[config.mk]
export PLATFORM = asap7
export DESIGN_NAME = decode_inst_queue
export DESIGN_NICKNAME = d
export VERILOG_FILES = /design/src/rtl/decode_inst_queue_pkg.sv /design/src/rtl/decode_inst_queue_iq_storage.sv /design/src/rtl/decode_inst_queue.sv
export SDC_FILE = /design/constraint.sdc
export NUM_CORES = 1
export LEC_CHECK = 0
export ABC_CLOCK_PERIOD_IN_PS = 464
export BUFFER_PORTS_ARGS = -buffer_cell BUFx2_ASAP7_75t_R
export CORE_AREA = 2 2 42.8 63.3
export CORNER = TC
export DETAILED_ROUTE_END_ITERATION = 10
export DIE_AREA = 0 0 44.8 65.3
export GPL_ROUTABILITY_DRIVEN = 1
export PLACE_DENSITY_LB_ADDON = 0.3
export SYNTH_ARGS = -nofsm -noshare
export SYNTH_HDL_FRONTEND = slang
export SYNTH_SLANG_ARGS = --single-unit
[constraint.sdc]
# times in ps, capacitances in fF
create_clock -name clk -period 464 [get_ports clk]
set_input_delay 23.2 -clock clk [delete_from_list [all_inputs] [get_ports clk]]
set_output_delay 23.2 -clock clk [all_outputs]
set_load 0.5 [all_outputs]
[src/rtl/decode_inst_queue_pkg.sv]
// Shared types for the decode instruction queue: fetch entry layout, issue width,
// fetch exception cause codes and a 2-bit population count helper.
package decode_inst_queue_pkg;

    localparam int ISSUE_WIDTH = 2;

    localparam logic [6:0] EXCEPTION_NONE        = 7'd0;
    localparam logic [6:0] EXCEPTION_INST_MISAL  = 7'd1;
    localparam logic [6:0] EXCEPTION_INST_FAULT  = 7'd2;
    localparam logic [6:0] EXCEPTION_INST_PAGE   = 7'd12;

    typedef struct packed {
        logic [31:0] pc;
        logic [31:0] inst;
        logic        exc;
        logic [6:0]  exc_cause;
    } fetch_entry_t;

    function automatic logic [1:0] popcnt2(input logic [1:0] v);
        return {v[1] & v[0], v[1] ^ v[0]};
    endfunction

endpackage

[src/rtl/decode_inst_queue_iq_storage.sv]
// Reset-free DEPTH-entry storage with two write ports and two asynchronous read
// ports; the two write addresses are always distinct.
module iq_storage
    import decode_inst_queue_pkg::*;
#(
    parameter int DEPTH = 8
) (
    input  logic                       clk,
    input  logic [1:0]                 we_i,
    input  logic [$clog2(DEPTH)-1:0]   waddr0_i,
    input  logic [$clog2(DEPTH)-1:0]   waddr1_i,
    input  fetch_entry_t               wdata0_i,
    input  fetch_entry_t               wdata1_i,
    input  logic [$clog2(DEPTH)-1:0]   raddr0_i,
    input  logic [$clog2(DEPTH)-1:0]   raddr1_i,
    output fetch_entry_t               rdata0_o,
    output fetch_entry_t               rdata1_o
);

    fetch_entry_t mem_q [DEPTH];

    // write ports
    always_ff @(posedge clk) begin
        if (we_i[0]) begin
            mem_q[waddr0_i] <= wdata0_i;
        end
        if (we_i[1]) begin
            mem_q[waddr1_i] <= wdata1_i;
        end
    end

    assign rdata0_o = mem_q[raddr0_i];
    assign rdata1_o = mem_q[raddr1_i];

endmodule

[src/rtl/decode_inst_queue.sv]
// Dual-issue fetch-to-decode instruction queue with pointer/count control.
// Optional same-cycle bypass of incoming entries when defined: IQ_BYPASS_EN.
module decode_inst_queue
    import decode_inst_queue_pkg::*;
#(
    parameter int DEPTH = 8
) (
    input  logic             clk,
    input  logic             rst,
    input  logic             flush,
    input  logic [1:0]       in_valid,
    input  logic [1:0][31:0] in_pc,
    input  logic [1:0][31:0] in_inst,
    input  logic [1:0]       in_exc,
    input  logic [1:0][6:0]  in_exc_cause,
    output logic             in_ready,
    output logic [1:0]       out_valid,
    output logic [1:0][31:0] out_pc,
    output logic [1:0][31:0] out_inst,
    output logic [1:0]       out_exc,
    output logic [1:0][6:0]  out_exc_cause,
    input  logic [1:0]       dec_accept
);

    localparam int PW = $clog2(DEPTH);
    localparam int CW = PW + 1;
    localparam logic [CW-1:0] READY_MAX = CW'(DEPTH - 2);

    logic [PW-1:0] head_q, head_d, tail_q, tail_d;
    logic [CW-1:0] count_q, count_d;

    fetch_entry_t [1:0] in_ent_s, rd_ent_s, out_ent_s;
    fetch_entry_t       wr_ent0_s;
    logic [1:0] in_vld_s, st_vld_s, out_vld_s, acc_s, we_s;
    logic [1:0] push_n_s, pop_n_s, st_avail_s, pop_st_s, pop_in_s, wr_n_s;
    logic       push_ok_s;

    assign in_ready  = (count_q <= READY_MAX);
    assign push_ok_s = in_ready && !flush;
    assign in_vld_s  = in_valid[0] ? in_valid : 2'b00;
    assign push_n_s  = push_ok_s ? popcnt2(in_vld_s) : 2'd0;
    assign st_vld_s  = {count_q >= CW'(2), count_q >= CW'(1)};

    // pack incoming slots into entries
    always_comb begin
        for (int i = 0; i < 2; i++) begin
            in_ent_s[i].pc        = in_pc[i];
            in_ent_s[i].inst      = in_inst[i];
            in_ent_s[i].exc       = in_exc[i];
            in_ent_s[i].exc_cause = in_exc_cause[i];
        end
    end

    // decoder-facing view: stored entries, optionally topped up from the input
    always_comb begin
        out_ent_s = rd_ent_s;
        out_vld_s = st_vld_s;
`ifdef IQ_BYPASS_EN
        if (push_ok_s && (count_q == CW'(0))) begin
            out_ent_s = in_ent_s;
            out_vld_s = in_vld_s;
        end else if (push_ok_s && (count_q == CW'(1)) && in_vld_s[0]) begin
            out_ent_s[1] = in_ent_s[0];
            out_vld_s[1] = 1'b1;
        end else begin
            out_vld_s = st_vld_s;
        end
`endif
    end

    // drive decoder outputs, zeroed where the slot is empty
    always_comb begin
        for (int i = 0; i < 2; i++) begin
            out_pc[i]        = out_vld_s[i] ? out_ent_s[i].pc        : 32'd0;
            out_inst[i]      = out_vld_s[i] ? out_ent_s[i].inst      : 32'd0;
            out_exc[i]       = out_vld_s[i] ? out_ent_s[i].exc       : 1'b0;
            out_exc_cause[i] = out_vld_s[i] ? out_ent_s[i].exc_cause : 7'd0;
        end
        out_valid = out_vld_s;
    end

    // Pops consume stored entries first; any remainder came straight off the
    // input and is therefore never written.
    assign acc_s      = dec_accept[0] ? dec_accept : 2'b00;
    assign pop_n_s    = popcnt2(acc_s & out_vld_s);
    assign st_avail_s = (count_q >= CW'(2)) ? 2'd2 : count_q[1:0];
    assign pop_st_s   = (pop_n_s > st_avail_s) ? st_avail_s : pop_n_s;
    assign pop_in_s   = pop_n_s - pop_st_s;
    assign wr_n_s     = push_n_s - pop_in_s;
    assign we_s       = {wr_n_s == 2'd2, wr_n_s != 2'd0};
    assign wr_ent0_s  = pop_in_s[0] ? in_ent_s[1] : in_ent_s[0];

    // pointer and count next state, flush has priority
    always_comb begin
        if (flush) begin
            head_d  = '0;
            tail_d  = '0;
            count_d = '0;
        end else begin
            head_d  = head_q + PW'(pop_st_s);
            tail_d  = tail_q + PW'(wr_n_s);
            count_d = count_q + CW'(push_n_s) - CW'(pop_n_s);
        end
    end

    // control state registers
    always_ff @(posedge clk or posedge rst) begin
        if (rst) begin
            head_q  <= '0;
            tail_q  <= '0;
            count_q <= '0;
        end else begin
            head_q  <= head_d;
            tail_q  <= tail_d;
            count_q <= count_d;
        end
    end

    iq_storage #(.DEPTH(DEPTH)) u_storage (
        .clk      (clk),
        .we_i     (we_s),
        .waddr0_i (tail_q),
        .waddr1_i (tail_q + PW'(1)),
        .wdata0_i (wr_ent0_s),
        .wdata1_i (in_ent_s[1]),
        .raddr0_i (head_q),
        .raddr1_i (head_q + PW'(1)),
        .rdata0_o (rd_ent_s[0]),
        .rdata1_o (rd_ent_s[1])
    );

endmodule

==> qor.yml, run 1 <==
min_path_type: "in -> reg"
cp_max_fo: 29
fin_crit_sh: 1.048
fin_setup_tns_ps: -138.0
cp-endpoint: "out_inst[42]"
r2r_end: "u_storage.mem_q[4][15]"
crit_path_start_kind: "register"
drv_slew: 34
reg2reg_depth: 5
relSlewSlack: -0.08605
yosys.area.top_type: "DFFHQNx1"
final_area_um2: 709.9
netlist_instances: 5084
critical_path.endpoint_type: "output port"
worst_slack_ps: -22.07
port_buffers: 297
arrival_ps: 463
seq_power_share: 0.303
fin_worst_skew_ps: 8.517
ys_ff_latch: 586
yosys-top-cells-count: "601 x INVx1, 595 x BUFx2, 576 x DFFHQNx1, 534 x OA211x2, 314 x AO21x1"
nets: 5848
hold_viol_final: 0
r2r-start: "tail_q[2]"
cts.sinks: 586
clk_pin_slew_ps: 22
yosys_warnings: 1
die_y_um: 65.30
max_freq_mhz: 2057
leakage_nw: 645.7
dp_hpwl_mm: 16.18
drv_cap: 0
cts_tree: "built"
ys.flop_type: "DFFHQNx1"
syn_area_um2: 618.6
path_class: "reg -> out"
area_growth_pct: 14.74
period_needed_ps: 486.1
p_sw_frac: 0.3803
synth.most_common_cell: "INVx1"
cellInternalPower_mw: 5.513
io_pins: 298
drtPass1Iterations: 6
dpl_cell_area_um2: 635.8
drc: 0
clockBufferDepth: 3
core_area_um2: 2484
yosys-top-cells-area: "DFFHQNx1 27%, OA211x2 10%, BUFx2 7.0%, OA31x2 4.9%, AO21x1 4.4%"
drtIter0Drc: 1533
wl_per_cell_um: 4.382
ff2ff_setup_slack_ps: 4
drive_above_1_share: 0.4035
status: "complete, but fails checks"
grt_pass1_wl_mm: 36.51
crit_required_ps: 441
overflow: 0
antenna_left: 0
vias_per_cell: 9.581
cts_root_buf: "BUFx16f"
vias: 60180
htreeDepth: 1
final_util: 0.2857
power_density_nw_per_um2: 12530
ys_types: 43
synth_top_area_share: 0.2715
worstMarginPinSlew_ps: 347.5
clock_power_share: 0.151
cp-startpoint: "head_q[1]"
p_switching_mw: 3.383
synth-seq-area-share: 0.2776
diodes: 0
grt_setup_unrepaired: "yes"
start_util: 0.2490
grt_util_all_layers: 0.1054
clk-insertion-delay-late_ps: 94
finalSetupViolCount: 22
gp_congestion: 0.5800
syn_avg_cell_area_um2: 0.1217
grt_max_degree: 139
violations: "max-slew violations, negative setup slack"
numCtsBuffers: 31
p_comb_frac: 0.546
fp.dieW_um: 44.80
first_global_vias: 50960
die_area_um2: 2925
vdd_drop_max_mv: 5.554
rows: 226
hold_slack_ps: 14.77
synthArstFlopShare: 0.01706
wl_mm: 27.53
cell type report:
| type | count | area, um^2 |
|---|---|---|
| fillers | 11500 | 1775 |
| multi-input cells | 3263 | 374.7 |
| flip-flops and latches | 586 | 171.8 |
| repair buffers | 1197 | 103.2 |
| inverters | 604 | 26.75 |
| well taps | 566 | 16.50 |
| clock buffers | 47 | 15.67 |
| clock inverters | 8 | 0.8602 |
| tie cells | 10 | 0.4374 |
worst max-delay path: stages, from the launching register on:
cell and delay, ps:
DFFASRHQNx1 77, BUFx6f 35, BUFx16f 26, BUFx12f 46, AND2x2 23, AO21x1 26, OA22x2 28, AOI211x1 27
BUFx2 31
flip-flops by register name, summed over array words and instances (netlist names):
signal,flops
u_storage.mem_q,576
tail_q,3
count_q,4
head_q,3
logic make-up after synthesis:
family,share of synthesized area
fa+ha+maj,0.001532
xor+xnor,0.001037
simple gates,0.1890
compound gates,0.4123
other cells,0.00007070
flops,0.2776
buf+inv,0.1184
layout by cell type (no fill, tap or decap), types with 68 or more instances in the layout:
master / Yosys / final
OA21x2: 156 / 156
OR3x1: 222 / 222
OR4x1: 149 / 149
AO21x1: 314 / 313
OA31x2: 140 / 140
OA211x2: 534 / 534
OR5x1: 68 / 68
AO32x1: 82 / 82
AND4x1: 72 / 72
NAND2x1: 311 / 303
INVx1: 601 / 594
OAI21x1: 79 / 79
BUFx2: 595 / 942
AOI22x1: 68 / 68
AND2x2: 113 / 103
AO221x1: 164 / 164
AOI21x1: 207 / 207
BUFx6f: 3 / 81
AND3x1: 290 / 290
BUFx3: 27 / 125
AOI211x1: 89 / 89
DFFHQNx1: 576 / 576
metrics by stage:
stage	setup slack (ps)	instances	total power, mW
floorplan	23.06	5093	6.016
global placement	17.01	5531	7.216
detailed placement	15.16	5531	7.233
CTS	-3.059	6268	8.779
global route	-29.17	6281	9.178
finish	-22.07	6281	8.897
how the worst min path moves through the flow:
stage | startpoint | endpoint | slack (ps) | cells past startpoint
2_1_floorplan | rst | count_q[0] | 23 | 1
4_1_cts | in_inst[32] | u_storage.mem_q[1][8] | 0.09 | 5
3_3_place_gp | rst | count_q[0] | 55 | 2
5_1_grt | in_pc[56] | u_storage.mem_q[1][64] | 7 | 5
3_5_place_dp | rst | count_q[0] | 55 | 2
6_report | in_pc[41] | u_storage.mem_q[1][49] | 15 | 5
per-layer routing:
metal	up-vias	global-route usage	wire length (um)
M1	20000	-	-
M2	34060	0.2199	9101
M3	5350	0.2344	14180
M4	768	0.02431	3105
M5	6	0.02787	1130
M6	2	0	3
M7	-	0	2
power groups by stage:
stage / clock network [mW] / logic, mW / registers (mW)
after global routing: 1.38 / 5.07 / 2.72
final: 1.34 / 4.85 / 2.70
after CTS: 1.34 / 4.74 / 2.70
after floorplan: 0 / 3.33 / 2.69
after detailed placement: 0 / 4.48 / 2.76
after global placement: 0 / 4.46 / 2.76
what timing repair did:
action                                 CTS  global route
gates resized for setup                 70            90
cloned                                   7             9
setup endpoints to repair              144           114
pin swaps                                8            49
hold buffers                           664             0
setup buffers                           11             4
endpoints found under the hold margin  596             0
Note: power is estimated with default switching activity, not from simulation.
==> run 2: changes to the inputs <==
- ABC_CLOCK_PERIOD_IN_PS: 464 -> 470
- clock period: 464 -> 470 ps (I/O delays scaled with it)
==> qor.yml, run 2 (same netlist as run 1, synthesis figures left out) <==
cpMostUsedCell: "BUFx6f"
largest_reg_flops: 576  # unchanged
io_pins: 298  # unchanged
fin_setup_tns_ps: -283.0  # was -138.0 ps
clockBufferDepth: 3  # unchanged
vias_per_cell: 9.684  # was 9.581
cts_root_buf: "BUFx16f"  # unchanged
fin_crit_sh: 1.047
layout_commonest_cell: "BUFx2"  # unchanged
cpMaxStageDelayCell: "DFFASRHQNx1"  # unchanged
worstMarginPinSlew_ps: 260.0  # was 347.5 ps
overflow: 0  # unchanged
fill_cells: 11420  # was 11500
drtIter0Drc: 1528  # was 1533
placed_cells_incl_taps: 5511  # was 5531
first_global_vias: 51070  # was 50960
drtPass1Iterations: 7  # was 6
grt_util_all_layers: 0.1058  # was 0.1054
wl_m2_mm: 9.174  # was 9.101 mm
die_area_um2: 2925  # unchanged
grt_setup_unrepaired: "yes"  # unchanged
vdd_drop_max_mv: 4.269  # was 5.554 mV
largest-register: "u_storage.mem_q"  # unchanged
crit_path_start_kind: "register"  # unchanged
clk-insertion-delay-late_ps: 95  # was 94 ps
layoutNonFillerInstCount: 6306  # was 6281
core_area_um2: 2484  # unchanged
period_needed_ps: 492.2
rows: 226  # unchanged
start_util: 0.2490  # unchanged
path_buf_inv: 6  # was 4
final_cell_mix: "937 x BUFx2, 594 x INVx1, 576 x DFFHQNx1"  # was 942 x BUFx2, 594 x INVx1, 576 x DFFHQNx1
wl_mm: 28.47  # was 27.53 mm
crit_required_ps: 447  # was 441 ps
drc: 0  # unchanged
nets: 5871  # was 5848
hold_viol_final: 0  # unchanged
grt_pass1_wl_mm: 36.62  # was 36.51 mm
drive_above_1_share: 0.4056  # was 0.4035
min_path_type: "in -> reg"  # unchanged
violations: "negative setup slack"  # was max-slew violations, negative setup slack
max_freq_mhz: 2032
arrival_ps: 469  # was 463 ps
die_y_um: 65.30  # unchanged
largest_registers: "u_storage.mem_q (576), count_q (4)"  # unchanged
fin_worst_skew_ps: 12.22  # was 8.517 ps
drv_slew: 0  # was 34
cp_max_fo: 43  # was 29
numCtsBuffers: 31  # unchanged
fp.dieW_um: 44.80  # unchanged
port_buffers: 297  # unchanged
wl_m3_mm: 14.52  # was 14.18 mm
worst_slack_ps: -22.17  # was -22.07 ps
wl_per_cell_um: 4.515  # was 4.382 um
antenna_left: 0  # unchanged
dp_hpwl_mm: 16.15  # was 16.18 mm
clk_pin_slew_ps: 25  # was 22 ps
cts.sinks: 586  # unchanged
slowest_delay_ps: 61  # was 77 ps
leakage_nw: 667.0  # was 645.7 nW
final_util: 0.2886  # was 0.2857
pre_cts_ws_ps: 27.29  # was 15.16 ps
critical-path-top-delay-family: "buffers and inverters"  # unchanged
finalSetupViolCount: 31  # was 22
htreeDepth: 1  # unchanged
area_growth_pct: 15.91  # was 14.74%
status: "complete, but fails checks"  # unchanged
wl_m4_mm: 3.453  # was 3.105 mm
drv_cap: 0  # unchanged
path_cells: "BUFx6f, BUFx6f, BUFx3, INVx4, BUFx24, AOI21x1, AO221x1, OA211x2, BUFx2"  # was BUFx6f, BUFx16f, BUFx12f, AND2x2, AO21x1, OA22x2, AOI211x1, BUFx2
grt_max_degree: 104  # was 139
hold_slack_ps: 13.23  # was 14.77 ps
power_density_nw_per_um2: 12450  # was 12530 nW/um^2
vias: 61070  # was 60180
path_class: "reg -> out"  # unchanged
critical_path.endpoint_type: "output port"  # unchanged
diodes: 0  # unchanged
gp_congestion: 0.5833  # was 0.5800
cts_tree: "built"  # unchanged
relSlewSlack: 0.1875  # was -0.08605
==> run 2: through the flow <==
stage               instance area, um^2  total power [mW]
global placement                  633.0             7.110
detailed placement                633.0             7.130
floorplan                         619.0             5.939
CTS                               699.3             8.621
global route                      717.1             9.194
finish                            717.1             8.930
==> run 2: area by class of cell <==
type,count,area (um^2),area share
sequential,586,171.8,0.2395
clock buffer,47,15.62,0.02178
multi-input combinational,3266,374.9,0.5228
tap,566,16.50,0.02302
timing repair buffer,1217,110.1,0.1535
tie,10,0.4374,0.0006100
clock inverter,10,1.079,0.001505
inverter,604,26.73,0.03727
==> run 2: timing repair <==
| action | in CTS | in global routing |
|---|---|---|
| cloned | 3 | 37 |
| resized for setup | 35 | 144 |
| hold endpoints to repair | 596 | 0 |
| endpoints found under the setup margin | 142 | 138 |
| setup buffers | 3 | 46 |
| pin swaps | 6 | 28 |
| hold buffers | 648 | 0 |
==> run 2: worst paths after layout <==
check / from / endpoint / slack, ps / cells past startpoint
setup / recovery: head_q[1] / out_pc[43] / -22 / 9
min in group asynchronous: rst / count_q[1] / 26 / 7
setup reg to reg: count_q[1] / u_storage.mem_q[5][13] / -9 / 8
max in group asynchronous: rst / head_q[2] / 418 / 7
hold / removal: in_pc[22] / u_storage.mem_q[5][62] / 13 / 5
hold reg to reg: u_storage.mem_q[4][14] / u_storage.mem_q[4][14] / 57 / 1
==> run 2: metal layers <==
metal,track usage,part of all wire,vias up
M6,0.00002112,0.00014,2
M2,0.2180,0.32,34510
M7,0.0005062,0,-
M5,0.02914,0.046,8
M4,0.02756,0.12,846
M3,0.2342,0.51,5647
M1,-,-,20050
==> run 2: worst reg2reg max path, stage by stage (launching register included) <==
cell         delay [ps]
DFFASRHQNx1          86
OR3x1                38
AND5x2               63
BUFx10               41
BUFx24               51
AND3x1              126
BUFx2                21
OA31x2               24
BUFx2                18
==> run 2: power by group <==
| part | internal, mW | switching [mW] | total [mW] |
|---|---|---|---|
| logic | 2.52 | 2.41 | 4.93 |
| registers | 2.27 | 0.388 | 2.66 |
| clock network | 0.744 | 0.594 | 1.34 |
| total | 5.54 | 3.39 | 8.93 |
==> run 3: changes to the inputs <==
- CORE_AREA: 2 2 42.8 63.3 -> 2 2 43 63.7
- DIE_AREA: 0 0 44.8 65.3 -> 0 0 45 65.7
- SYNTH_HIERARCHICAL: unset -> 1
- SYNTH_MINIMUM_KEEP_SIZE: unset -> 0
==> qor.yml, run 3 <==
start_util: 0.2497  # was 0.2490
cpMaxStageDelayCell: "OA211x2"  # was DFFASRHQNx1
largest_registers: "u_storage/mem_q (576), count_q (4)"  # was u_storage.mem_q (576), count_q (4)
slowest_delay_ps: 74  # was 61 ps
synth-seq-area-share: 0.2742  # was 0.2776
clk-insertion-delay-late_ps: 90  # was 95 ps
grt_util_all_layers: 0.1052  # was 0.1058
clock_power_share: 0.148  # was 0.150
cp_max_fo: 53  # was 43
path_class: "reg -> out"  # unchanged
vias_per_cell: 9.255  # was 9.684
leakage_nw: 699.7  # was 667.0 nW
nets: 6127  # was 5871
final_cell_mix: "786 x BUFx2, 577 x OA21x2, 576 x OA211x2, 576 x DFFHQNx1, 561 x NAND2x1"  # was 937 x BUFx2, 594 x INVx1, 576 x DFFHQNx1
fill_cells: 11670  # was 11420
p_switching_mw: 4.109  # was 3.394 mW
numCtsBuffers: 38  # was 31
first_global_vias: 52640  # was 51070
cts.sinks: 586  # unchanged
seq_power_share: 0.253  # was 0.298
vdd_drop_max_mv: 5.322  # was 4.269 mV
hold_slack_ps: 12.97  # was 13.23 ps
drtPass1Iterations: 5  # was 7
drtIter0Drc: 2037  # was 1528
fin_crit_sh: 1.032  # was 1.047
cts_tree: "built"  # unchanged
cp-endpoint: "out_inst[24]"  # was out_pc[43]
rows: 227  # was 226
largest-register: "u_storage/mem_q"  # was u_storage.mem_q
ys.flop_type: "DFFHQNx1"  # unchanged
area_growth_pct: 16.36  # was 15.91%
wl_m4_mm: 3.176  # was 3.453 mm
syn_avg_cell_area_um2: 0.1153  # was 0.1217 um^2
drive_above_1_share: 0.4268  # was 0.4056
pre_cts_ws_ps: 53.32  # was 27.29 ps
status: "complete, but fails checks"  # unchanged
r2r-start: "count_q[0]"  # was count_q[1]
yosys-top-cells-area: "DFFHQNx1 27%, OA211x2 11%, OA21x2 9.4%, NAND2x1 8.1%, AO221x1 6.7%"  # was DFFHQNx1 27%, OA211x2 10%, BUFx2 7.0%, OA31x2 4.9%, AO21x1 4.4%
critical_path.endpoint_type: "output port"  # unchanged
layoutNonFillerInstCount: 6569  # was 6306
grt_setup_unrepaired: "yes"  # unchanged
ys_ff_latch: 586  # unchanged
period_needed_ps: 485.0  # was 492.2 ps
cp-startpoint: "head_q[1]"  # unchanged
diodes: 0  # unchanged
wl_mm: 28.12  # was 28.47 mm
relSlewSlack: 0.2367  # was 0.1875
clk_pin_slew_ps: 18  # was 25 ps
die_y_um: 65.70  # was 65.30 um
r2r_end: "u_storage/mem_q[7][18]"  # was u_storage.mem_q[5][13]
largest_reg_flops: 576  # unchanged
synthArstFlopShare: 0.01706  # unchanged
wl_m3_mm: 14.25  # was 14.52 mm
synth.most_common_cell: "NAND2x1"  # was INVx1
crit_required_ps: 447  # about the same
grt_pass1_wl_mm: 37.11  # was 36.62 mm
yosys-top-cells-count: "583 x NAND2x1, 577 x OA21x2, 576 x DFFHQNx1, 576 x OA211x2, 529 x INVx1"  # was 601 x INVx1, 595 x BUFx2, 576 x DFFHQNx1, 534 x OA211x2, 314 x AO21x1
core_area_um2: 2509  # was 2484 um^2
ys_types: 41  # was 43
drv_cap: 0  # unchanged
final_util: 0.2906  # was 0.2886
crit_path_start_kind: "register"  # unchanged
overflow: 0  # unchanged
yosys.area.top_type: "DFFHQNx1"  # unchanged
gp_congestion: 0.5794  # was 0.5833
drv_slew: 0  # unchanged
antenna_left: 0  # unchanged
p_comb_frac: 0.599  # was 0.552
dp_hpwl_mm: 16.48  # was 16.15 mm
cts_root_buf: "BUFx16f"  # unchanged
hold_viol_final: 0  # unchanged
fin_setup_tns_ps: -225.8  # was -283.0 ps
cellInternalPower_mw: 7.177  # was 5.536 mW
worstMarginPinSlew_ps: 244.3  # was 260.0 ps
vias: 60790  # was 61070
cp.depth: 8  # was 9
arrival_ps: 462  # was 469 ps
htreeDepth: 2  # was 1
path_buf_inv: 4  # was 6
ff2ff_setup_slack_ps: 16  # was -9 ps
max_freq_mhz: 2062  # was 2032 MHz
p_sw_frac: 0.3641  # was 0.3800
critical-path-top-delay-family: "buffers and inverters"  # unchanged
fp.dieW_um: 45  # was 44.80 um
clockBufferDepth: 3  # unchanged
wl_per_cell_um: 4.280  # was 4.515 um
violations: "negative setup slack"  # unchanged
drc: 0  # unchanged
port_buffers: 297  # unchanged
power_density_nw_per_um2: 15480  # was 12450 nW/um^2
path_cells: "BUFx3, INVx5, BUFx12f, OA211x2, OR3x1, OA21x2, AND2x2, BUFx2"  # was BUFx6f, BUFx6f, BUFx3, INVx4, BUFx24, AOI21x1, AO221x1, OA211x2, BUFx2
fin_worst_skew_ps: 8.206  # was 12.22 ps
finalSetupViolCount: 52  # was 31
worst_slack_ps: -15.02  # was -22.17 ps
io_pins: 298  # unchanged
placed_cells_incl_taps: 5863  # was 5511
netlist_instances: 5432  # was 5084
layout_commonest_cell: "BUFx2"  # unchanged
reg2reg_depth: 9  # was 8
min_path_type: "in -> reg"  # unchanged
yosys_warnings: 33  # was 1
die_area_um2: 2957  # was 2925 um^2
syn_area_um2: 626.4  # was 618.6 um^2
grt_max_degree: 101  # was 104
synth_top_area_share: 0.2681  # was 0.2715
wl_m2_mm: 9.352  # was 9.174 mm
## run 3: worst min path at each step
stage	startpoint	end	slack (ps)	depth (start not counted)
final	in_pc[3]	u_storage/mem_q[6][43]	13	5
after global routing	in_pc[30]	u_storage/mem_q[6][70]	7	5
after CTS	in_inst[44]	u_storage/mem_q[7][20]	0.2	5
after detailed placement	flush	count_q[3]	46	2
after global placement	flush	count_q[3]	47	2
after floorplan	flush	count_q[3]	20	1
## run 3: stage by stage
| stage | instance area [um^2] | power, mW |
|---|---|---|
| after global placement | 641.5 | 8.759 |
| after global routing | 728.9 | 11.61 |
| after CTS | 715.7 | 10.95 |
| after floorplan | 626.8 | 7.509 |
| after detailed placement | 641.5 | 8.776 |
| final | 728.9 | 11.29 |
## run 3: area by class of cell
class | instances | area (um^2) | share of cell area
Inverter | 533 | 24.22 | 0.03322
Multi-Input combinational cell | 3675 | 382.1 | 0.5242
Clock buffer | 62 | 21.90 | 0.03004
Sequential cell | 586 | 171.8 | 0.2356
Timing Repair inverter | 1 | 0.1021 | 0.0001400
Tap cell | 568 | 16.56 | 0.02272
Clock inverter | 7 | 0.8165 | 0.001120
Tie cell | 10 | 0.4374 | 0.0006001
Timing Repair Buffer | 1127 | 111.0 | 0.1523
## run 3: power by group through the flow
stage,Sequential (mW),Clock (mW),Combinational (mW)
floorplan,2.84,0,4.66
global placement,2.91,0,5.85
detailed placement,2.91,0,5.87
CTS,2.86,1.67,6.43
global route,2.88,1.71,7.02
finish,2.86,1.67,6.76
## run 3: timing repair
item                                    in CTS  in global routing
pin swaps                                   19                 82
resized for setup                          162                159
setup buffers                               22                 24
hold buffers                               542                  0
endpoints found under the hold margin      596                  0
gates cloned                                20                 29
endpoints found under the setup margin     144                127
## run 3: logic make-up (layout without fill, tap and decap cells)
kind of cell    Yosys count  after routing  share of synthesized area
compound gates         2098           2098                     0.3712
simple gates           1565           1565                     0.2333
buf+inv                1170           1730                     0.1180
flops                   586            586                     0.2742
xor+xnor                  7              7                   0.001792
fa+ha+maj                 5              5                   0.001513
other cells               1             10                 0.00006983
## run 3: layer usage
layer	up-vias	share of wire	track usage
M5	22	0.047	0.03219
M7	-	0.00028	0.0004812
M6	8	0.00036	0
M4	773	0.11	0.02649
M3	5633	0.51	0.2285
M1	20660	-	-
M2	33700	0.33	0.2200
## run 3: tightest hold or removal path, delay by kind of cell
family,cells,cell delay [ps]
buffers and inverters,2,40
AO/OA/AOI/OAI,2,36
AND/OR/NAND/NOR,1,18
